### src/rtl/pipeline_stall_ctrl_pkg.sv
// Shared types and defaults for the pipeline stall/flush sequencer.
package pipe_ctrl_pkg;

    // Sequencer state encoding.
    typedef enum logic {
        RUN   = 1'b0,
        FLUSH = 1'b1
    } state_e;

    // Per-cycle arbitration result, highest priority first.
    typedef enum logic [2:0] {
        PRIO_MEM_BUSY  = 3'd0,
        PRIO_BRANCH    = 3'd1,
        PRIO_FLUSH_WIN = 3'd2,
        PRIO_LOAD_USE  = 3'd3,
        PRIO_JUMP      = 3'd4,
        PRIO_NONE      = 3'd5
    } prio_e;

    // Defaults, reused by the MIPS top-level wrapper.
    localparam int unsigned DEFAULT_FLUSH_CYCLES = 1;
    localparam int unsigned DEFAULT_MEM_TIMEOUT  = 64;
    localparam int unsigned DEFAULT_CNT_W        = 16;

    localparam int unsigned FLUSH_LEFT_W = 3;
    localparam int unsigned WAIT_CNT_W   = 10;

endpackage

### src/rtl/pipeline_stall_ctrl_if.sv
// Request/control bundle between the pipeline datapath and the stall sequencer.
interface pipeline_stall_ctrl_if
    import pipe_ctrl_pkg::*;
#(
    parameter int unsigned CNT_W = DEFAULT_CNT_W
);
    // Hazard / redirect / memory requests
    logic             load_use;
    logic             jump;
    logic             branch_taken;
    logic             mem_busy;
    logic             cnt_clr;
    // Pipeline register controls
    logic             pc_write;
    logic             ifid_write;
    logic             ifid_flush;
    logic             idex_write;
    logic             idex_bubble;
    logic             idex_flush;
    logic             exmem_write;
    logic             memwb_write;
    // Status
    logic             mem_timeout;
    logic [CNT_W-1:0] stall_cycles;
    logic [CNT_W-1:0] flush_events;

    // Datapath side: raises requests, consumes controls.
    modport master (
        output load_use, jump, branch_taken, mem_busy, cnt_clr,
        input  pc_write, ifid_write, ifid_flush, idex_write, idex_bubble, idex_flush,
        input  exmem_write, memwb_write, mem_timeout, stall_cycles, flush_events
    );

    // Sequencer side.
    modport slave (
        input  load_use, jump, branch_taken, mem_busy, cnt_clr,
        output pc_write, ifid_write, ifid_flush, idex_write, idex_bubble, idex_flush,
        output exmem_write, memwb_write, mem_timeout, stall_cycles, flush_events
    );

endinterface

### src/rtl/pipeline_stall_ctrl_sat_counter.sv
// Saturating up-counter with synchronous clear (clear wins over increment).
module sat_counter
    import pipe_ctrl_pkg::*;
#(
    parameter int unsigned W = DEFAULT_CNT_W
) (
    input  logic         clk,
    input  logic         reset,
    input  logic         i_clr,
    input  logic         i_inc,
    output logic [W-1:0] o_count
);

    logic [W-1:0] r_count;

    // Count register: clear, else increment until all-ones.
    always_ff @(posedge clk or negedge reset) begin
        if (!reset) begin
            r_count <= '0;
        end else if (i_clr) begin
            r_count <= '0;
        end else if (i_inc && (r_count != '1)) begin
            r_count <= r_count + 1'b1;
        end
    end

    assign o_count = r_count;

endmodule

### src/rtl/pipeline_stall_ctrl.sv
// Central stall/flush sequencer for the 5-stage MIPS pipeline.
module pipeline_stall_ctrl
    import pipe_ctrl_pkg::*;
#(
    parameter int unsigned FLUSH_CYCLES = DEFAULT_FLUSH_CYCLES,
    parameter int unsigned MEM_TIMEOUT  = DEFAULT_MEM_TIMEOUT,
    parameter int unsigned CNT_W        = DEFAULT_CNT_W
) (
    input  logic                 clk,
    input  logic                 reset,
    pipeline_stall_ctrl_if.slave bus
);

    localparam logic [FLUSH_LEFT_W-1:0] FLUSH_RELOAD = FLUSH_LEFT_W'(FLUSH_CYCLES - 1);
    localparam logic [WAIT_CNT_W-1:0]   WAIT_LIMIT   = WAIT_CNT_W'(MEM_TIMEOUT - 1);

    logic                    r_run_en;
    state_e                  r_state;
    state_e                  w_state_nxt;
    logic [FLUSH_LEFT_W-1:0] r_flush_left;
    logic [FLUSH_LEFT_W-1:0] w_flush_left_nxt;
    logic [WAIT_CNT_W-1:0]   r_wait_cnt;
    logic [WAIT_CNT_W-1:0]   w_wait_cnt_nxt;
    logic                    r_timeout;
    logic                    w_timeout_nxt;
    prio_e                   w_prio;
    logic                    w_flush_evt;
    logic                    w_pc_write;
    logic                    w_ifid_write;
    logic                    w_ifid_flush;
    logic                    w_idex_write;
    logic                    w_idex_bubble;
    logic                    w_idex_flush;
    logic                    w_exmem_write;
    logic                    w_memwb_write;

    // Fixed-priority arbitration of this cycle's events.
    always_comb begin
        w_prio = PRIO_NONE;
        if (bus.mem_busy) begin
            w_prio = PRIO_MEM_BUSY;
        end else if (bus.branch_taken) begin
            w_prio = PRIO_BRANCH;
        end else if (r_state == FLUSH) begin
            w_prio = PRIO_FLUSH_WIN;
        end else if (bus.load_use) begin
            w_prio = PRIO_LOAD_USE;
        end else if (bus.jump) begin
            w_prio = PRIO_JUMP;
        end
    end

    // Next state and pipeline controls; everything stays 0 until run_en is set.
    always_comb begin
        w_state_nxt      = r_state;
        w_flush_left_nxt = r_flush_left;
        w_flush_evt      = 1'b0;
        w_pc_write       = 1'b0;
        w_ifid_write     = 1'b0;
        w_ifid_flush     = 1'b0;
        w_idex_write     = 1'b0;
        w_idex_bubble    = 1'b0;
        w_idex_flush     = 1'b0;
        w_exmem_write    = 1'b0;
        w_memwb_write    = 1'b0;
        if (r_run_en) begin
            unique case (w_prio)
                // Memory freeze: state and flush_left are simply held.
                PRIO_MEM_BUSY: ;
                PRIO_BRANCH: begin
                    {w_pc_write, w_ifid_write, w_idex_write} = 3'b111;
                    {w_exmem_write, w_memwb_write}           = 2'b11;
                    w_ifid_flush = 1'b1;
                    w_idex_flush = 1'b1;
                    w_flush_evt  = 1'b1;
                    if (FLUSH_CYCLES > 1) begin
                        w_state_nxt      = FLUSH;
                        w_flush_left_nxt = FLUSH_RELOAD;
                    end else begin
                        w_state_nxt      = RUN;
                        w_flush_left_nxt = '0;
                    end
                end
                PRIO_FLUSH_WIN: begin
                    {w_pc_write, w_ifid_write, w_idex_write} = 3'b111;
                    {w_exmem_write, w_memwb_write}           = 2'b11;
                    w_ifid_flush     = 1'b1;
                    w_flush_left_nxt = r_flush_left - 1'b1;
                    if (r_flush_left <= 1) begin
                        w_state_nxt      = RUN;
                        w_flush_left_nxt = '0;
                    end
                end
                // Hold PC and IF/ID; a pending jump stays in ID and is taken later.
                PRIO_LOAD_USE: begin
                    {w_idex_write, w_exmem_write, w_memwb_write} = 3'b111;
                    w_idex_bubble = 1'b1;
                end
                PRIO_JUMP: begin
                    {w_pc_write, w_ifid_write, w_idex_write} = 3'b111;
                    {w_exmem_write, w_memwb_write}           = 2'b11;
                    w_ifid_flush = 1'b1;
                    w_flush_evt  = 1'b1;
                end
                PRIO_NONE: begin
                    {w_pc_write, w_ifid_write, w_idex_write} = 3'b111;
                    {w_exmem_write, w_memwb_write}           = 2'b11;
                end
                default: ;
            endcase
        end
    end

    // Memory-wait watchdog: saturating busy counter and sticky timeout flag.
    always_comb begin
        w_wait_cnt_nxt = r_wait_cnt;
        if (!bus.mem_busy) begin
            w_wait_cnt_nxt = '0;
        end else if (r_wait_cnt != '1) begin
            w_wait_cnt_nxt = r_wait_cnt + 1'b1;
        end
        w_timeout_nxt = r_timeout;
        if (bus.cnt_clr) begin
            w_timeout_nxt = 1'b0;
        end else if (bus.mem_busy && (r_wait_cnt == WAIT_LIMIT)) begin
            w_timeout_nxt = 1'b1;
        end
    end

    // State registers; reset drops any pending flush window immediately.
    always_ff @(posedge clk or negedge reset) begin
        if (!reset) begin
            r_run_en     <= 1'b0;
            r_state      <= RUN;
            r_flush_left <= '0;
            r_wait_cnt   <= '0;
            r_timeout    <= 1'b0;
        end else begin
            r_run_en     <= 1'b1;
            r_state      <= w_state_nxt;
            r_flush_left <= w_flush_left_nxt;
            r_wait_cnt   <= w_wait_cnt_nxt;
            r_timeout    <= w_timeout_nxt;
        end
    end

    sat_counter #(
        .W (CNT_W)
    ) u_stall_cnt (
        .clk     (clk),
        .reset   (reset),
        .i_clr   (bus.cnt_clr),
        .i_inc   (r_run_en && !w_pc_write),
        .o_count (bus.stall_cycles)
    );

    sat_counter #(
        .W (CNT_W)
    ) u_flush_cnt (
        .clk     (clk),
        .reset   (reset),
        .i_clr   (bus.cnt_clr),
        .i_inc   (w_flush_evt),
        .o_count (bus.flush_events)
    );

    assign bus.pc_write    = w_pc_write;
    assign bus.ifid_write  = w_ifid_write;
    assign bus.ifid_flush  = w_ifid_flush;
    assign bus.idex_write  = w_idex_write;
    assign bus.idex_bubble = w_idex_bubble;
    assign bus.idex_flush  = w_idex_flush;
    assign bus.exmem_write = w_exmem_write;
    assign bus.memwb_write = w_memwb_write;
    assign bus.mem_timeout = r_timeout;

endmodule

### src/flat_wrapper.sv
// flat-port wrapper written by rule: the top's interface ports become plain ports
module pipeline_stall_ctrl_flat import pipe_ctrl_pkg::*;
#(
    parameter int unsigned FLUSH_CYCLES = DEFAULT_FLUSH_CYCLES,
    parameter int unsigned MEM_TIMEOUT  = DEFAULT_MEM_TIMEOUT,
    parameter int unsigned CNT_W        = DEFAULT_CNT_W
)
  (clk, reset, bus_load_use, bus_jump, bus_branch_taken, bus_mem_busy, bus_cnt_clr, bus_pc_write, bus_ifid_write, bus_ifid_flush, bus_idex_write, bus_idex_bubble, bus_idex_flush, bus_exmem_write, bus_memwb_write, bus_mem_timeout, bus_stall_cycles, bus_flush_events);
  pipeline_stall_ctrl_if #(.CNT_W(CNT_W)) bus_i ();
  input  logic clk;
  input  logic reset;
  input wire logic [$bits(bus_i.load_use)-1:0] bus_load_use;
  input wire logic [$bits(bus_i.jump)-1:0] bus_jump;
  input wire logic [$bits(bus_i.branch_taken)-1:0] bus_branch_taken;
  input wire logic [$bits(bus_i.mem_busy)-1:0] bus_mem_busy;
  input wire logic [$bits(bus_i.cnt_clr)-1:0] bus_cnt_clr;
  output wire logic [$bits(bus_i.pc_write)-1:0] bus_pc_write;
  output wire logic [$bits(bus_i.ifid_write)-1:0] bus_ifid_write;
  output wire logic [$bits(bus_i.ifid_flush)-1:0] bus_ifid_flush;
  output wire logic [$bits(bus_i.idex_write)-1:0] bus_idex_write;
  output wire logic [$bits(bus_i.idex_bubble)-1:0] bus_idex_bubble;
  output wire logic [$bits(bus_i.idex_flush)-1:0] bus_idex_flush;
  output wire logic [$bits(bus_i.exmem_write)-1:0] bus_exmem_write;
  output wire logic [$bits(bus_i.memwb_write)-1:0] bus_memwb_write;
  output wire logic [$bits(bus_i.mem_timeout)-1:0] bus_mem_timeout;
  output wire logic [$bits(bus_i.stall_cycles)-1:0] bus_stall_cycles;
  output wire logic [$bits(bus_i.flush_events)-1:0] bus_flush_events;
  assign bus_i.load_use = bus_load_use;
  assign bus_i.jump = bus_jump;
  assign bus_i.branch_taken = bus_branch_taken;
  assign bus_i.mem_busy = bus_mem_busy;
  assign bus_i.cnt_clr = bus_cnt_clr;
  assign bus_pc_write = bus_i.pc_write;
  assign bus_ifid_write = bus_i.ifid_write;
  assign bus_ifid_flush = bus_i.ifid_flush;
  assign bus_idex_write = bus_i.idex_write;
  assign bus_idex_bubble = bus_i.idex_bubble;
  assign bus_idex_flush = bus_i.idex_flush;
  assign bus_exmem_write = bus_i.exmem_write;
  assign bus_memwb_write = bus_i.memwb_write;
  assign bus_mem_timeout = bus_i.mem_timeout;
  assign bus_stall_cycles = bus_i.stall_cycles;
  assign bus_flush_events = bus_i.flush_events;
  pipeline_stall_ctrl #(.FLUSH_CYCLES(FLUSH_CYCLES), .MEM_TIMEOUT(MEM_TIMEOUT), .CNT_W(CNT_W)) u_core (.clk(clk), .reset(reset), .bus(bus_i));
endmodule
### config.mk
export PLATFORM = asap7
export DESIGN_NAME = pipeline_stall_ctrl_flat
export DESIGN_NICKNAME = d
export VERILOG_FILES = /design/src/rtl/pipeline_stall_ctrl_pkg.sv /design/src/rtl/pipeline_stall_ctrl_if.sv /design/src/rtl/pipeline_stall_ctrl_sat_counter.sv /design/src/rtl/pipeline_stall_ctrl.sv /design/src/flat_wrapper.sv
export SDC_FILE = /design/constraint.sdc
export NUM_CORES = 1
export LEC_CHECK = 0
export BUFFER_PORTS_ARGS = -buffer_cell BUFx3_ASAP7_75t_R
export CORE_ASPECT_RATIO = 0.5
export CORE_MARGIN = 1.2
export CORE_UTILIZATION = 52
export CORNER = BC
export CTS_CLUSTER_DIAMETER = 5
export DETAILED_ROUTE_END_ITERATION = 10
export PLACE_DENSITY_LB_ADDON = 0.3
export SYNTH_ARGS = -nofsm -noshare
export SYNTH_HDL_FRONTEND = slang
export SYNTH_SLANG_ARGS = --single-unit
### constraint.sdc
# times in ps, capacitances in fF
create_clock -name clk -period 365 [get_ports clk]
set_clock_uncertainty 15 [all_clocks]
set_input_delay 73 -clock clk [delete_from_list [all_inputs] [get_ports clk]]
set_output_delay 73 -clock clk [all_outputs]
set_load 10 [all_outputs]
==> out/qor.yml, run 1 <==
postPlaceCellArea_um2: 42.7
detail_route.wirelength.m2_um: 255
port_buffers: 47
average_instance_area_after_synthesis_um2: 0.144
max-slew-margin-rel_pct: 65.5
slowest_delay_ps: 57
synthesis.area_um2: 36.5
final_net_count: 347
final_min_period_over_clock_period_pct: 76.7
grt-ovfl-total: 0
num_antenna_cells: 0
synth_top_cells_by_count: "DFFASRHQNx1 (44), INVx1 (41), OR3x1 (19), OR4x1 (17), OA211x2 (15)"
report.final.slew_viol_count: 0
first_pass_grt_wire_length_mm: 1.20
final_design_area_no_fill_um2: 43.3
dominantRegCellSynth: "DFFASRHQNx1"
pin_count: 48
final-seq-area_um2: 16.7
multi_input_area_um2: 16.9
finalHoldViolCount: 0
num-fill-cells: 359
via_count: 2695
initial_core_util_pct: 54.6
synth_area_leader_cell: "DFFASRHQNx1"
cp_data_required_time_ps: 277
drive_gt1_share_pct: 29.5
totalNegativeSetupSlack_ps: 0
synth-seq-cells: 44
crit_family: "flip-flops"
drt_first_iter_violations: 86
crit_type: "reg -> out"
htree_levels: 2
min-delay-path-class: "in -> async"
netlist.area_leader.share_pct: 45.7
powerDensity_nw_per_um2: 5570
cts_inserted_buffers: 5
area_growth_pct: 18.8
first_global_vias: 2600
postSynth.asyncResetShare_pct: 100
postCtsSetupRepairBufs: 0
critical_path.startpoint_type: "flop"
end_kind: "output port"
ys_seq_area_share_pct: 45.7
max_cap_violations: 0
ctsResizeCount: 0
insertion_delay_ps: 43
m4RoutedLength_um: 75
netlist_instances: 254
timing.fmax_ghz: 3.57
core_area_um2: 66.7
timing.critical_path.slowest_stage_cell: "DFFASRHQNx1"
y_dimension_of_the_die_um: 8.32
cts_tree: "done"
worst-path-max-fanout: 9
die_w_um: 14.2
globalplace.congestion: 0.525
detail_route.wirelength_um: 725
remaining_antenna_violation_count_after_routing: 0
grt_start_max_net_pins: 45
top_layer: "M5"
post-synth-top-count-cell: "DFFASRHQNx1"
worstMarginPinSlew_ps: 110
clock-root-buffer: "BUFx4"
fp-row-count: 21
ys_types: 33
clk_pin_slew_worst_paths_ps: 18
outcome: "finished, final reports clean"
min_period_ps: 280
yosys_warnings: 1
routed_wire_length_per_instance_um: 1.90
placement.setup.worst_slack_ps: 96.6
critPathBufInv: 2
vias_per_cell: 7.07
vdd_ir_drop_max_v: 0.00212
dr_wl_m3_um: 361
timing.final.setup_violations: 0
cts_max_path_buffers: 2
worst_slack_ps: 84.9
drtPass1Iterations: 2
fp.dieArea_um2: 119
groute.usage.overall_pct: 7.88
path_cells: "OR2x2 > INVx1 > OA21x2 > BUFx3"
dp.final_hpwl_um: 540
drc: 0
post_synth_main_area_contributors: "DFFASRHQNx1 (46%), INVx1 (4.9%), OA211x2 (4.8%)"
arrival_ps: 192
cts.sinks: 44
design_power_total_mw: 0.241
rsz0062_at_grt: "false"
leakagePower_nw: 20.5
hold_buffers: 0
[stage by stage]
stage / hold WS [ps] / std cells / util, %
2_1_floorplan: 25.4 / 298 / -
3_3_place_gp: 27.2 / 375 / 64.0
3_5_place_dp: 27.3 / 375 / 64.0
4_1_cts: 27.4 / 381 / 64.9
5_1_grt: 22.3 / 381 / 64.9
6_report: 23.3 / 381 / 64.9
[report_power, final]
group	internal (mW)	leakage, nW	switching, mW
combinational	0.0128	15.7	0.0304
clock	0.0345	0.429	0.0565
sequential	0.104	4.43	0.00297
[worst reg2reg max path, delay by kind of cell (launching register included)]
family / cells / stage delay, ps
simple gates: 2 / 61
flops: 1 / 56
compound gates: 3 / 115
[area by class of cell]
| class | instances | area share [%] |
|---|---|---|
| multi-input cells | 156 | 39.1 |
| flip-flops and latches | 44 | 38.5 |
| repair buffers | 47 | 9.49 |
| tie cells | 45 | 4.55 |
| inverters | 41 | 4.14 |
| well taps | 42 | 2.83 |
| clock buffers | 5 | 1.18 |
| clock inverters | 1 | 0.168 |
[state kept, by name, indices dropped and copies added, names as in the netlist]
signal                      count
u_core.bus.mem_timeout          1
u_core.r_wait_cnt              10
u_core.u_stall_cnt.o_count     16
u_core.r_run_en                 1
u_core.u_flush_cnt.o_count     16
[path summary, 6_finish.rpt]
| check | startpoint | end | slack [ps] | cells past startpoint |
|---|---|---|---|---|
| setup / recovery | u_core.r_run_en$_DFF_PN0_ | bus_pc_write | 85 | 4 |
| hold / removal | reset | u_core.u_flush_cnt.o_count[3]$_DFFE_PN0P_ | 23 | 1 |
| setup reg to reg | u_core.u_stall_cnt.o_count[2]$_DFFE_PN0P_ | u_core.u_stall_cnt.o_count[11]$_DFFE_PN0P_ | 112 | 5 |
| hold reg to reg | u_core.u_stall_cnt.o_count[15]$_DFFE_PN0P_ | u_core.u_stall_cnt.o_count[15]$_DFFE_PN0P_ | 28 | 1 |
| max in group asynchronous | reset | u_core.r_wait_cnt[5]$_DFFE_PN0P_ | 281 | 1 |
| min in group clk | u_core.u_stall_cnt.o_count[15]$_DFFE_PN0P_ | u_core.u_stall_cnt.o_count[15]$_DFFE_PN0P_ | 28 | 1 |
[layer usage]
metal / global-route usage [%] / vias up
M1: - / 1015
M2: 16.9 / 1462
M3: 16.2 / 176
M4: 2.63 / 42
M5: 2.81 / 0
M6: 0 / 0
M7: 0 / -
[layout by cell type (no fill, tap or decap)]
cell	synthesis	layout
BUFx3	4	47
TIEHIx1	1	45
DFFASRHQNx1	44	44
INVx1	41	41
OR3x1	19	19
OR4x1	17	17
OA211x2	15	15
OR2x2	10	10
AO21x1	10	10
AND3x1	10	10
NOR2x1	9	9
OAI21x1	9	9
AND2x2	7	7
OR5x1	7	7
AOI21x1	6	6
NAND2x1	6	6
OA21x2	5	5
AOI211x1	5	5
BUFx4	0	5
NOR3x1	3	3
AO211x2	2	2
XNOR2x2	2	2
AND5x1	2	2
AND4x1	2	2
AOI221x1	2	2
AND3x2	2	2
OR4x2	1	1
XOR2x2	1	1
OAI22x1	1	1
XNOR2x1	1	1
AND2x4	1	1
AO31x2	1	1
INVx3	0	1
[cell families (layout without fill, tap and decap cells)]
kind of cell / after synthesis / after routing / synth area share (%)
AND/OR/NAND/NOR: 96 / 96 / 25.4
AO/OA/AOI/OAI: 56 / 56 / 19.2
buffers and inverters: 53 / 94 / 7.68
flip-flops: 44 / 44 / 45.7
XOR/XNOR: 4 / 4 / 1.80
other: 1 / 45 / 0.120
(Power assumes the default switching activity.)
==> inputs of run 2 (changes only) <==
Settings changed: CORE_UTILIZATION 52 to 51.
Clock period 365 ps to 230 ps, I/O delays scaled along.
==> run 2 against run 1 <==
Clock-buffer cell count increased by 3. Core utilization increased by 4.2 points. Non-clock buffer count increased by 33. Register-to-register slack got worse by 100 ps. Via count increased by 5.6%. Clock power increased by 89%. Highest routed layer unchanged. Critical endpoint is now bus_idex_bubble. Critical path type unchanged. Total power increased by 73%. First-iteration DRC count decreased by 38%. Wire length decreased by 1.2%. Flip-flop and latch count unchanged.
==> out/qor.yml, run 2 (synthesis gave the netlist of run 1 again) <==
outcome: "finished, final reports clean"
htree_levels: 2  # unchanged
min_period_ps: 225
grt_start_max_net_pins: 45  # unchanged
insertion_delay_ps: 43  # about the same
worst-path-max-fanout: 9  # unchanged
max-slew-margin-rel_pct: 60.7  # -4.8 points
drc: 0  # unchanged
final-seq-area_um2: 16.7  # unchanged
multi_input_area_um2: 16.9  # unchanged
y_dimension_of_the_die_um: 8.38  # +0.70%
num-fill-cells: 346  # -3.6%
depth_of_the_worst_register_to_register_path: 5  # unchanged
arrival_ps: 164  # -28 ps
worstMarginPinSlew_ps: 126  # +15.3 ps
die_w_um: 14.4  # +0.81%
report.final.slew_viol_count: 0  # unchanged
crit_family: "flip-flops"
drtPass1Iterations: 3  # +1
end_kind: "output port"
max_cap_violations: 0  # unchanged
final_net_count: 380  # +9.5%
mostFrequentLayoutCell: "BUFx3"
cts_tree: "done"
slowest_delay_ps: 47  # -11 ps
leakagePower_nw: 25.3  # +23%
via_count: 2847  # +5.6%
fp-row-count: 21  # unchanged
clock-root-buffer: "BUFx4"
top_layer: "M5"
groute.usage.overall_pct: 7.61  # -0.27 points
timing.fmax_ghz: 4.44
timing.critical_path.slowest_stage_cell: "DFFASRHQNx1"
crit_type: "reg -> out"
grt-ovfl-total: 0  # unchanged
path_cells: "OR2x2 > INVx3 > AND3x1 > BUFx4f"
drt_first_iter_violations: 53  # -38%
pin_count: 48  # unchanged
worstReg2RegEnd: "u_core.u_stall_cnt.o_count[15]$_DFFE_PN0P_"
num_antenna_cells: 0  # unchanged
critical_path.startpoint_type: "flop"
dr_wl_m3_um: 374  # +3.6%
detail_route.wirelength.m2_um: 255  # unchanged
final_cell_count_no_fill: 416  # +9.2%
timing.final.setup_violations: 0  # unchanged
final_min_period_over_clock_period_pct: 97.9
clk_pin_slew_worst_paths_ps: 19  # about the same
powerDensity_nw_per_um2: 8960  # +61%
layout.cells.most_common_list: "BUFx3 (76), TIEHIx1 (45), DFFASRHQNx1 (44)"
routed_wire_length_per_instance_um: 1.72  # -9.6%
fp.dieArea_um2: 120  # +1.5%
place_inst: 406  # +8.3%
core_area_um2: 67.4  # +0.92%
m4RoutedLength_um: 52  # -31%
cts.sinks: 44  # unchanged
first_pass_grt_wire_length_mm: 1.20  # -0.17%
reg2reg_slack_ps: 11  # -101 ps
worstHoldStart: "bus_mem_busy"
globalplace.congestion: 0.560  # +6.8%
min_to: "u_core.r_wait_cnt[8]$_DFFE_PN0P_"
cp_data_required_time_ps: 169  # -108 ps
totalNegativeSetupSlack_ps: 0  # unchanged
critPathBufInv: 2  # unchanged
finalHoldViolCount: 0  # unchanged
cts_max_path_buffers: 2  # unchanged
initial_core_util_pct: 54.1  # -0.50 points
worst_hold_path.num_cells: 2
remaining_antenna_violation_count_after_routing: 0  # unchanged
port_buffers: 47  # unchanged
worst_hold_slack_ps: 4.55  # -18.8 ps
vdd_ir_drop_max_v: 0.00379  # +78%
vias_per_cell: 6.84  # -3.2%
min-delay-path-class: "in -> reg"
drive_gt1_share_pct: 36.4  # +6.9 points
cts_inserted_buffers: 5  # unchanged
detail_route.wirelength_um: 716  # -1.2%
area_growth_pct: 27.6
first_global_vias: 2686  # +3.3%
rsz0062_at_grt: "false"
dp.final_hpwl_um: 561  # +3.9%
regToRegStartpoint: "u_core.u_stall_cnt.o_count[4]$_DFFE_PN0P_"
==> run 2: routing by layer <==
metal  GRT usage, %  vias up
M7                0        -
M6                0        0
M5             2.55        0
M4             2.45       46
M3             16.9      157
M2             15.3     1560
M1                -     1084
==> run 2: where the power goes <==
group / internal (mW) / total [mW] / switching, mW
Sequential: 0.165 / 0.168 / 0.00299
Clock: 0.0828 / 0.172 / 0.0892
Combinational: 0.0256 / 0.0771 / 0.0514
Total: 0.274 / 0.417 / 0.144
==> run 2: worst max-delay path by stage <==
stage / depth (start not counted) / startpoint / to
after floorplan: 4 / u_core.r_run_en$_DFF_PN0_ / bus_pc_write
after global placement: 5 / u_core.u_stall_cnt.o_count[4]$_DFFE_PN0P_ / u_core.u_stall_cnt.o_count[15]$_DFFE_PN0P_
after detailed placement: 5 / u_core.u_stall_cnt.o_count[4]$_DFFE_PN0P_ / u_core.u_stall_cnt.o_count[15]$_DFFE_PN0P_
after CTS: 4 / u_core.r_run_en$_DFF_PN0_ / bus_idex_bubble
after global routing: 4 / u_core.r_run_en$_DFF_PN0_ / bus_idex_bubble
final: 4 / u_core.r_run_en$_DFF_PN0_ / bus_idex_bubble
==> run 2: stage by stage <==
| stage | util [%] | area [µm²] | setup slack [ps] | power, mW |
|---|---|---|---|---|
| global placement | 67.5 | 45.4 | 18.6 | 0.248 |
| CTS | 68.7 | 46.3 | 0.619 | 0.417 |
| floorplan | - | 38.4 | 3.19 | 0.227 |
| global route | 69.1 | 46.5 | 0.195 | 0.430 |
| detailed placement | 67.5 | 45.4 | 15.6 | 0.248 |
| finish | 69.1 | 46.5 | 4.74 | 0.417 |
==> run 2: timing repair <==
item | in CTS | in global routing
resized for setup | 0 | 4
hold endpoints to repair | 0 | 9
setup buffers | 0 | 1
endpoints found under the setup margin | 0 | 5
hold buffers | 0 | 1
==> run 2: cell type report <==
class	count	area share, %
repair buffers	80	15.2
well taps	42	2.63
clock buffers	8	1.79
flip-flops and latches	44	35.8
tie cells	45	4.23
inverters	41	3.92
multi-input cells	156	36.4
==> inputs of run 3 (changes only) <==
--- a/config.mk
+++ b/config.mk
@@ -9,3 +9,3 @@
 export CORE_ASPECT_RATIO = 0.5
-export CORE_MARGIN = 1.2
+export CORE_MARGIN = 2
 export CORE_UTILIZATION = 51
@@ -14,3 +14,3 @@
 export DETAILED_ROUTE_END_ITERATION = 10
-export PLACE_DENSITY_LB_ADDON = 0.3
+export PLACE_DENSITY = 0.77
 export SYNTH_ARGS = -nofsm -noshare
==> constraint.sdc (replaced) <==
# times in ps, capacitances in fF
create_clock -name clk -period 230 [get_ports clk]
set_clock_uncertainty 15 [all_clocks]
set_input_delay 34.5 -clock clk [delete_from_list [all_inputs] [get_ports clk]]
set_output_delay 34.5 -clock clk [all_outputs]
set_load 10 [all_outputs]
==> run 3 against run 2 <==
Non-clock buffer count shrank 1. Sequential power is essentially flat. Clock power grew 31%. Critical path depth is the same. First-iteration DRC count grew 30%. Setup slack gained 4.7 ps. Highest routed layer unchanged. Global-route usage shrank 1.6 points. Via count grew 1.4%. Maximum frequency grew 2.1%. Sequential share of layout area shrank 0.078 points. Wire length grew 7.3%.
==> out/qor.yml, run 3 (synthesis gave the netlist of run 1 again) <==
outcome: "finished, final reports clean"
detail_route.wirelength.m2_um: 265  # +3.9%
htree_levels: 2  # unchanged
critical_path.startpoint_type: "flop"
timing.fmax_ghz: 4.53  # +2.1%
drt_first_iter_violations: 69  # +30%
pin_count: 48  # unchanged
dp.final_hpwl_um: 590  # +5.2%
area_growth_pct: 27.9
fp.dieArea_um2: 159  # +32%
remaining_antenna_violation_count_after_routing: 0  # unchanged
clock-root-buffer: "BUFx4"
first_pass_grt_wire_length_mm: 1.27  # +6.1%
finalHoldViolCount: 0  # unchanged
final_net_count: 379  # -0.26%
worstMarginPinSlew_ps: 110  # -16.1 ps
max_cap_violations: 0  # unchanged
worst_hold_slack_ps: 3.50  # -1.05 ps
placement.setup.worst_slack_ps: 15.6  # -0.0271 ps
detail_route.wirelength_um: 768  # +7.3%
max-slew-margin-rel_pct: 65.8  # +5.0 points
y_dimension_of_the_die_um: 9.98  # +19%
rsz0062_at_grt: "false"
leakagePower_nw: 25.2  # -0.18%
arrival_ps: 171  # +7 ps
vias_per_cell: 6.96  # +1.6%
min-delay-path-class: "in -> reg"
postPlaceCellArea_um2: 45.2  # -0.58%
finalCoreUtilization_pct: 69.2  # +0.15 points
worst_slack_ps: 9.46  # +4.72 ps
fp-row-count: 21  # unchanged
cts_tree: "done"
num_antenna_cells: 0  # unchanged
mostFrequentLayoutCell: "BUFx3"
cts_max_path_buffers: 2  # unchanged
timing.final.setup_violations: 0  # unchanged
worst-path-max-fanout: 9  # unchanged
final_min_period_over_clock_period_pct: 95.9  # -2.1 points
final_design_area_no_fill_um2: 46.6  # +0.22%
routed_wire_length_per_instance_um: 1.85  # +7.5%
die_w_um: 16.0  # +11%
internal_power_mw: 0.320  # +17%
crit_type: "reg -> out"
top_layer: "M5"
clk_pin_slew_worst_paths_ps: 19  # about the same
netSwitchingPower_mw: 0.149  # +3.7%
report.final.slew_viol_count: 0  # unchanged
insertion_delay_ps: 43  # about the same
cts.sinks: 44  # unchanged
globalplace.congestion: 0.573  # +2.3%
end_kind: "output port"
cts_inserted_buffers: 5  # unchanged
drtPass1Iterations: 4  # +1
via_count: 2887  # +1.4%
power.switching_fraction_pct: 31.7  # -2.7 points
totalNegativeSetupSlack_ps: 0  # unchanged
port_buffers: 47  # unchanged
drc: 0  # unchanged
dr_wl_m3_um: 409  # +9.4%
drive_gt1_share_pct: 36.2  # -0.17 points
vdd_ir_drop_max_v: 0.00383  # +1.1%
grt_start_max_net_pins: 45  # unchanged
slowest_delay_ps: 47  # about the same
timing.critical_path.slowest_stage_cell: "DFFASRHQNx1"
path_cells: "OR2x2 > INVx2 > OA21x2 > BUFx3"
first_global_vias: 2650  # -1.3%
ctsResizeCount: 0  # unchanged
grt-ovfl-total: 0  # unchanged
cp_data_required_time_ps: 181  # +11 ps
clock_power_share_pct: 47.9  # +6.7 points
initial_core_util_pct: 54.1  # unchanged
m4RoutedLength_um: 68  # +31%
seq_power_share_pct: 35.8  # -4.5 points
powerDensity_nw_per_um2: 10100  # +12%
share_comb_of_total_power_pct: 16.4  # -2.1 points
groute.usage.overall_pct: 6.06  # -1.6 points
layout.cells.most_common_list: "BUFx3 (76), TIEHIx1 (45), DFFASRHQNx1 (44)"
min_period_ps: 221  # -4.72 ps
core_area_um2: 67.4  # unchanged
-- run 3: cell types whose count changed in the layout (fill, tap and decap cells not counted), sizes merged --
| cell | change |
|---|---|
| BUF | -1 |
-- run 3: area by class of cell --
type	count	area (µm²)
fill	358	20.7
timing repair buffer	79	6.87
tap	42	1.22
sequential	44	16.7
inverter	41	1.81
tie	45	1.97
clock buffer	8	1.15
multi-input combinational	156	16.9
-- run 3: path summary, 6_finish.rpt --
check,startpoint,endpoint,slack [ps],cells past startpoint
setup / recovery,u_core.r_run_en$_DFF_PN0_,bus_pc_write,9,4
setup reg to reg,u_core.u_stall_cnt.o_count[4]$_DFFE_PN0P_,u_core.u_stall_cnt.o_count[15]$_DFFE_PN0P_,10,5
hold / removal,bus_cnt_clr,u_core.u_stall_cnt.o_count[15]$_DFFE_PN0P_,3,3
hold reg to reg,u_core.u_flush_cnt.o_count[15]$_DFFE_PN0P_,u_core.u_flush_cnt.o_count[15]$_DFFE_PN0P_,28,1
max in group asynchronous,reset,u_core.r_wait_cnt[7]$_DFFE_PN0P_,161,3
min in group asynchronous,reset,u_core.u_flush_cnt.o_count[3]$_DFFE_PN0P_,8,3
-- run 3: metrics by stage --
step | total power [mW] | instances
6_report | 0.469 | 415
5_1_grt | 0.483 | 415
4_1_cts | 0.470 | 414
3_5_place_dp | 0.248 | 403
3_3_place_gp | 0.247 | 403
2_1_floorplan | 0.227 | 298
-- run 3: repair_timing --
item	in CTS	in global routing
hold endpoints to repair	51	12
setup buffers	1	0
hold buffers	2	1
setup endpoints to repair	4	0
-- run 3: power groups by stage --
| stage | logic, mW | clock network, mW | registers [mW] |
|---|---|---|---|
| after floorplan | 0.0528 | 0 | 0.174 |
| after global placement | 0.0741 | 0 | 0.173 |
| after detailed placement | 0.0745 | 0 | 0.173 |
| after CTS | 0.0764 | 0.226 | 0.168 |
| after global routing | 0.0803 | 0.234 | 0.168 |
| final | 0.0768 | 0.225 | 0.168 |
-- run 3: layer usage --
layer / global-route usage, % / up-vias
M7: 0 / -
M6: 0 / 0
M5: 1.52 / 0
M4: 1.91 / 42
M3: 13.0 / 185
M2: 12.8 / 1578
M1: - / 1082
-- run 3: critical path: cells and delay by family (launching register included) --
| kind | cells | cell delay [ps] |
|---|---|---|
| buffers and inverters | 2 | 35 |
| AND/OR/NAND/NOR | 1 | 24 |
| flip-flops | 1 | 47 |
| AO/OA/AOI/OAI | 1 | 20 |
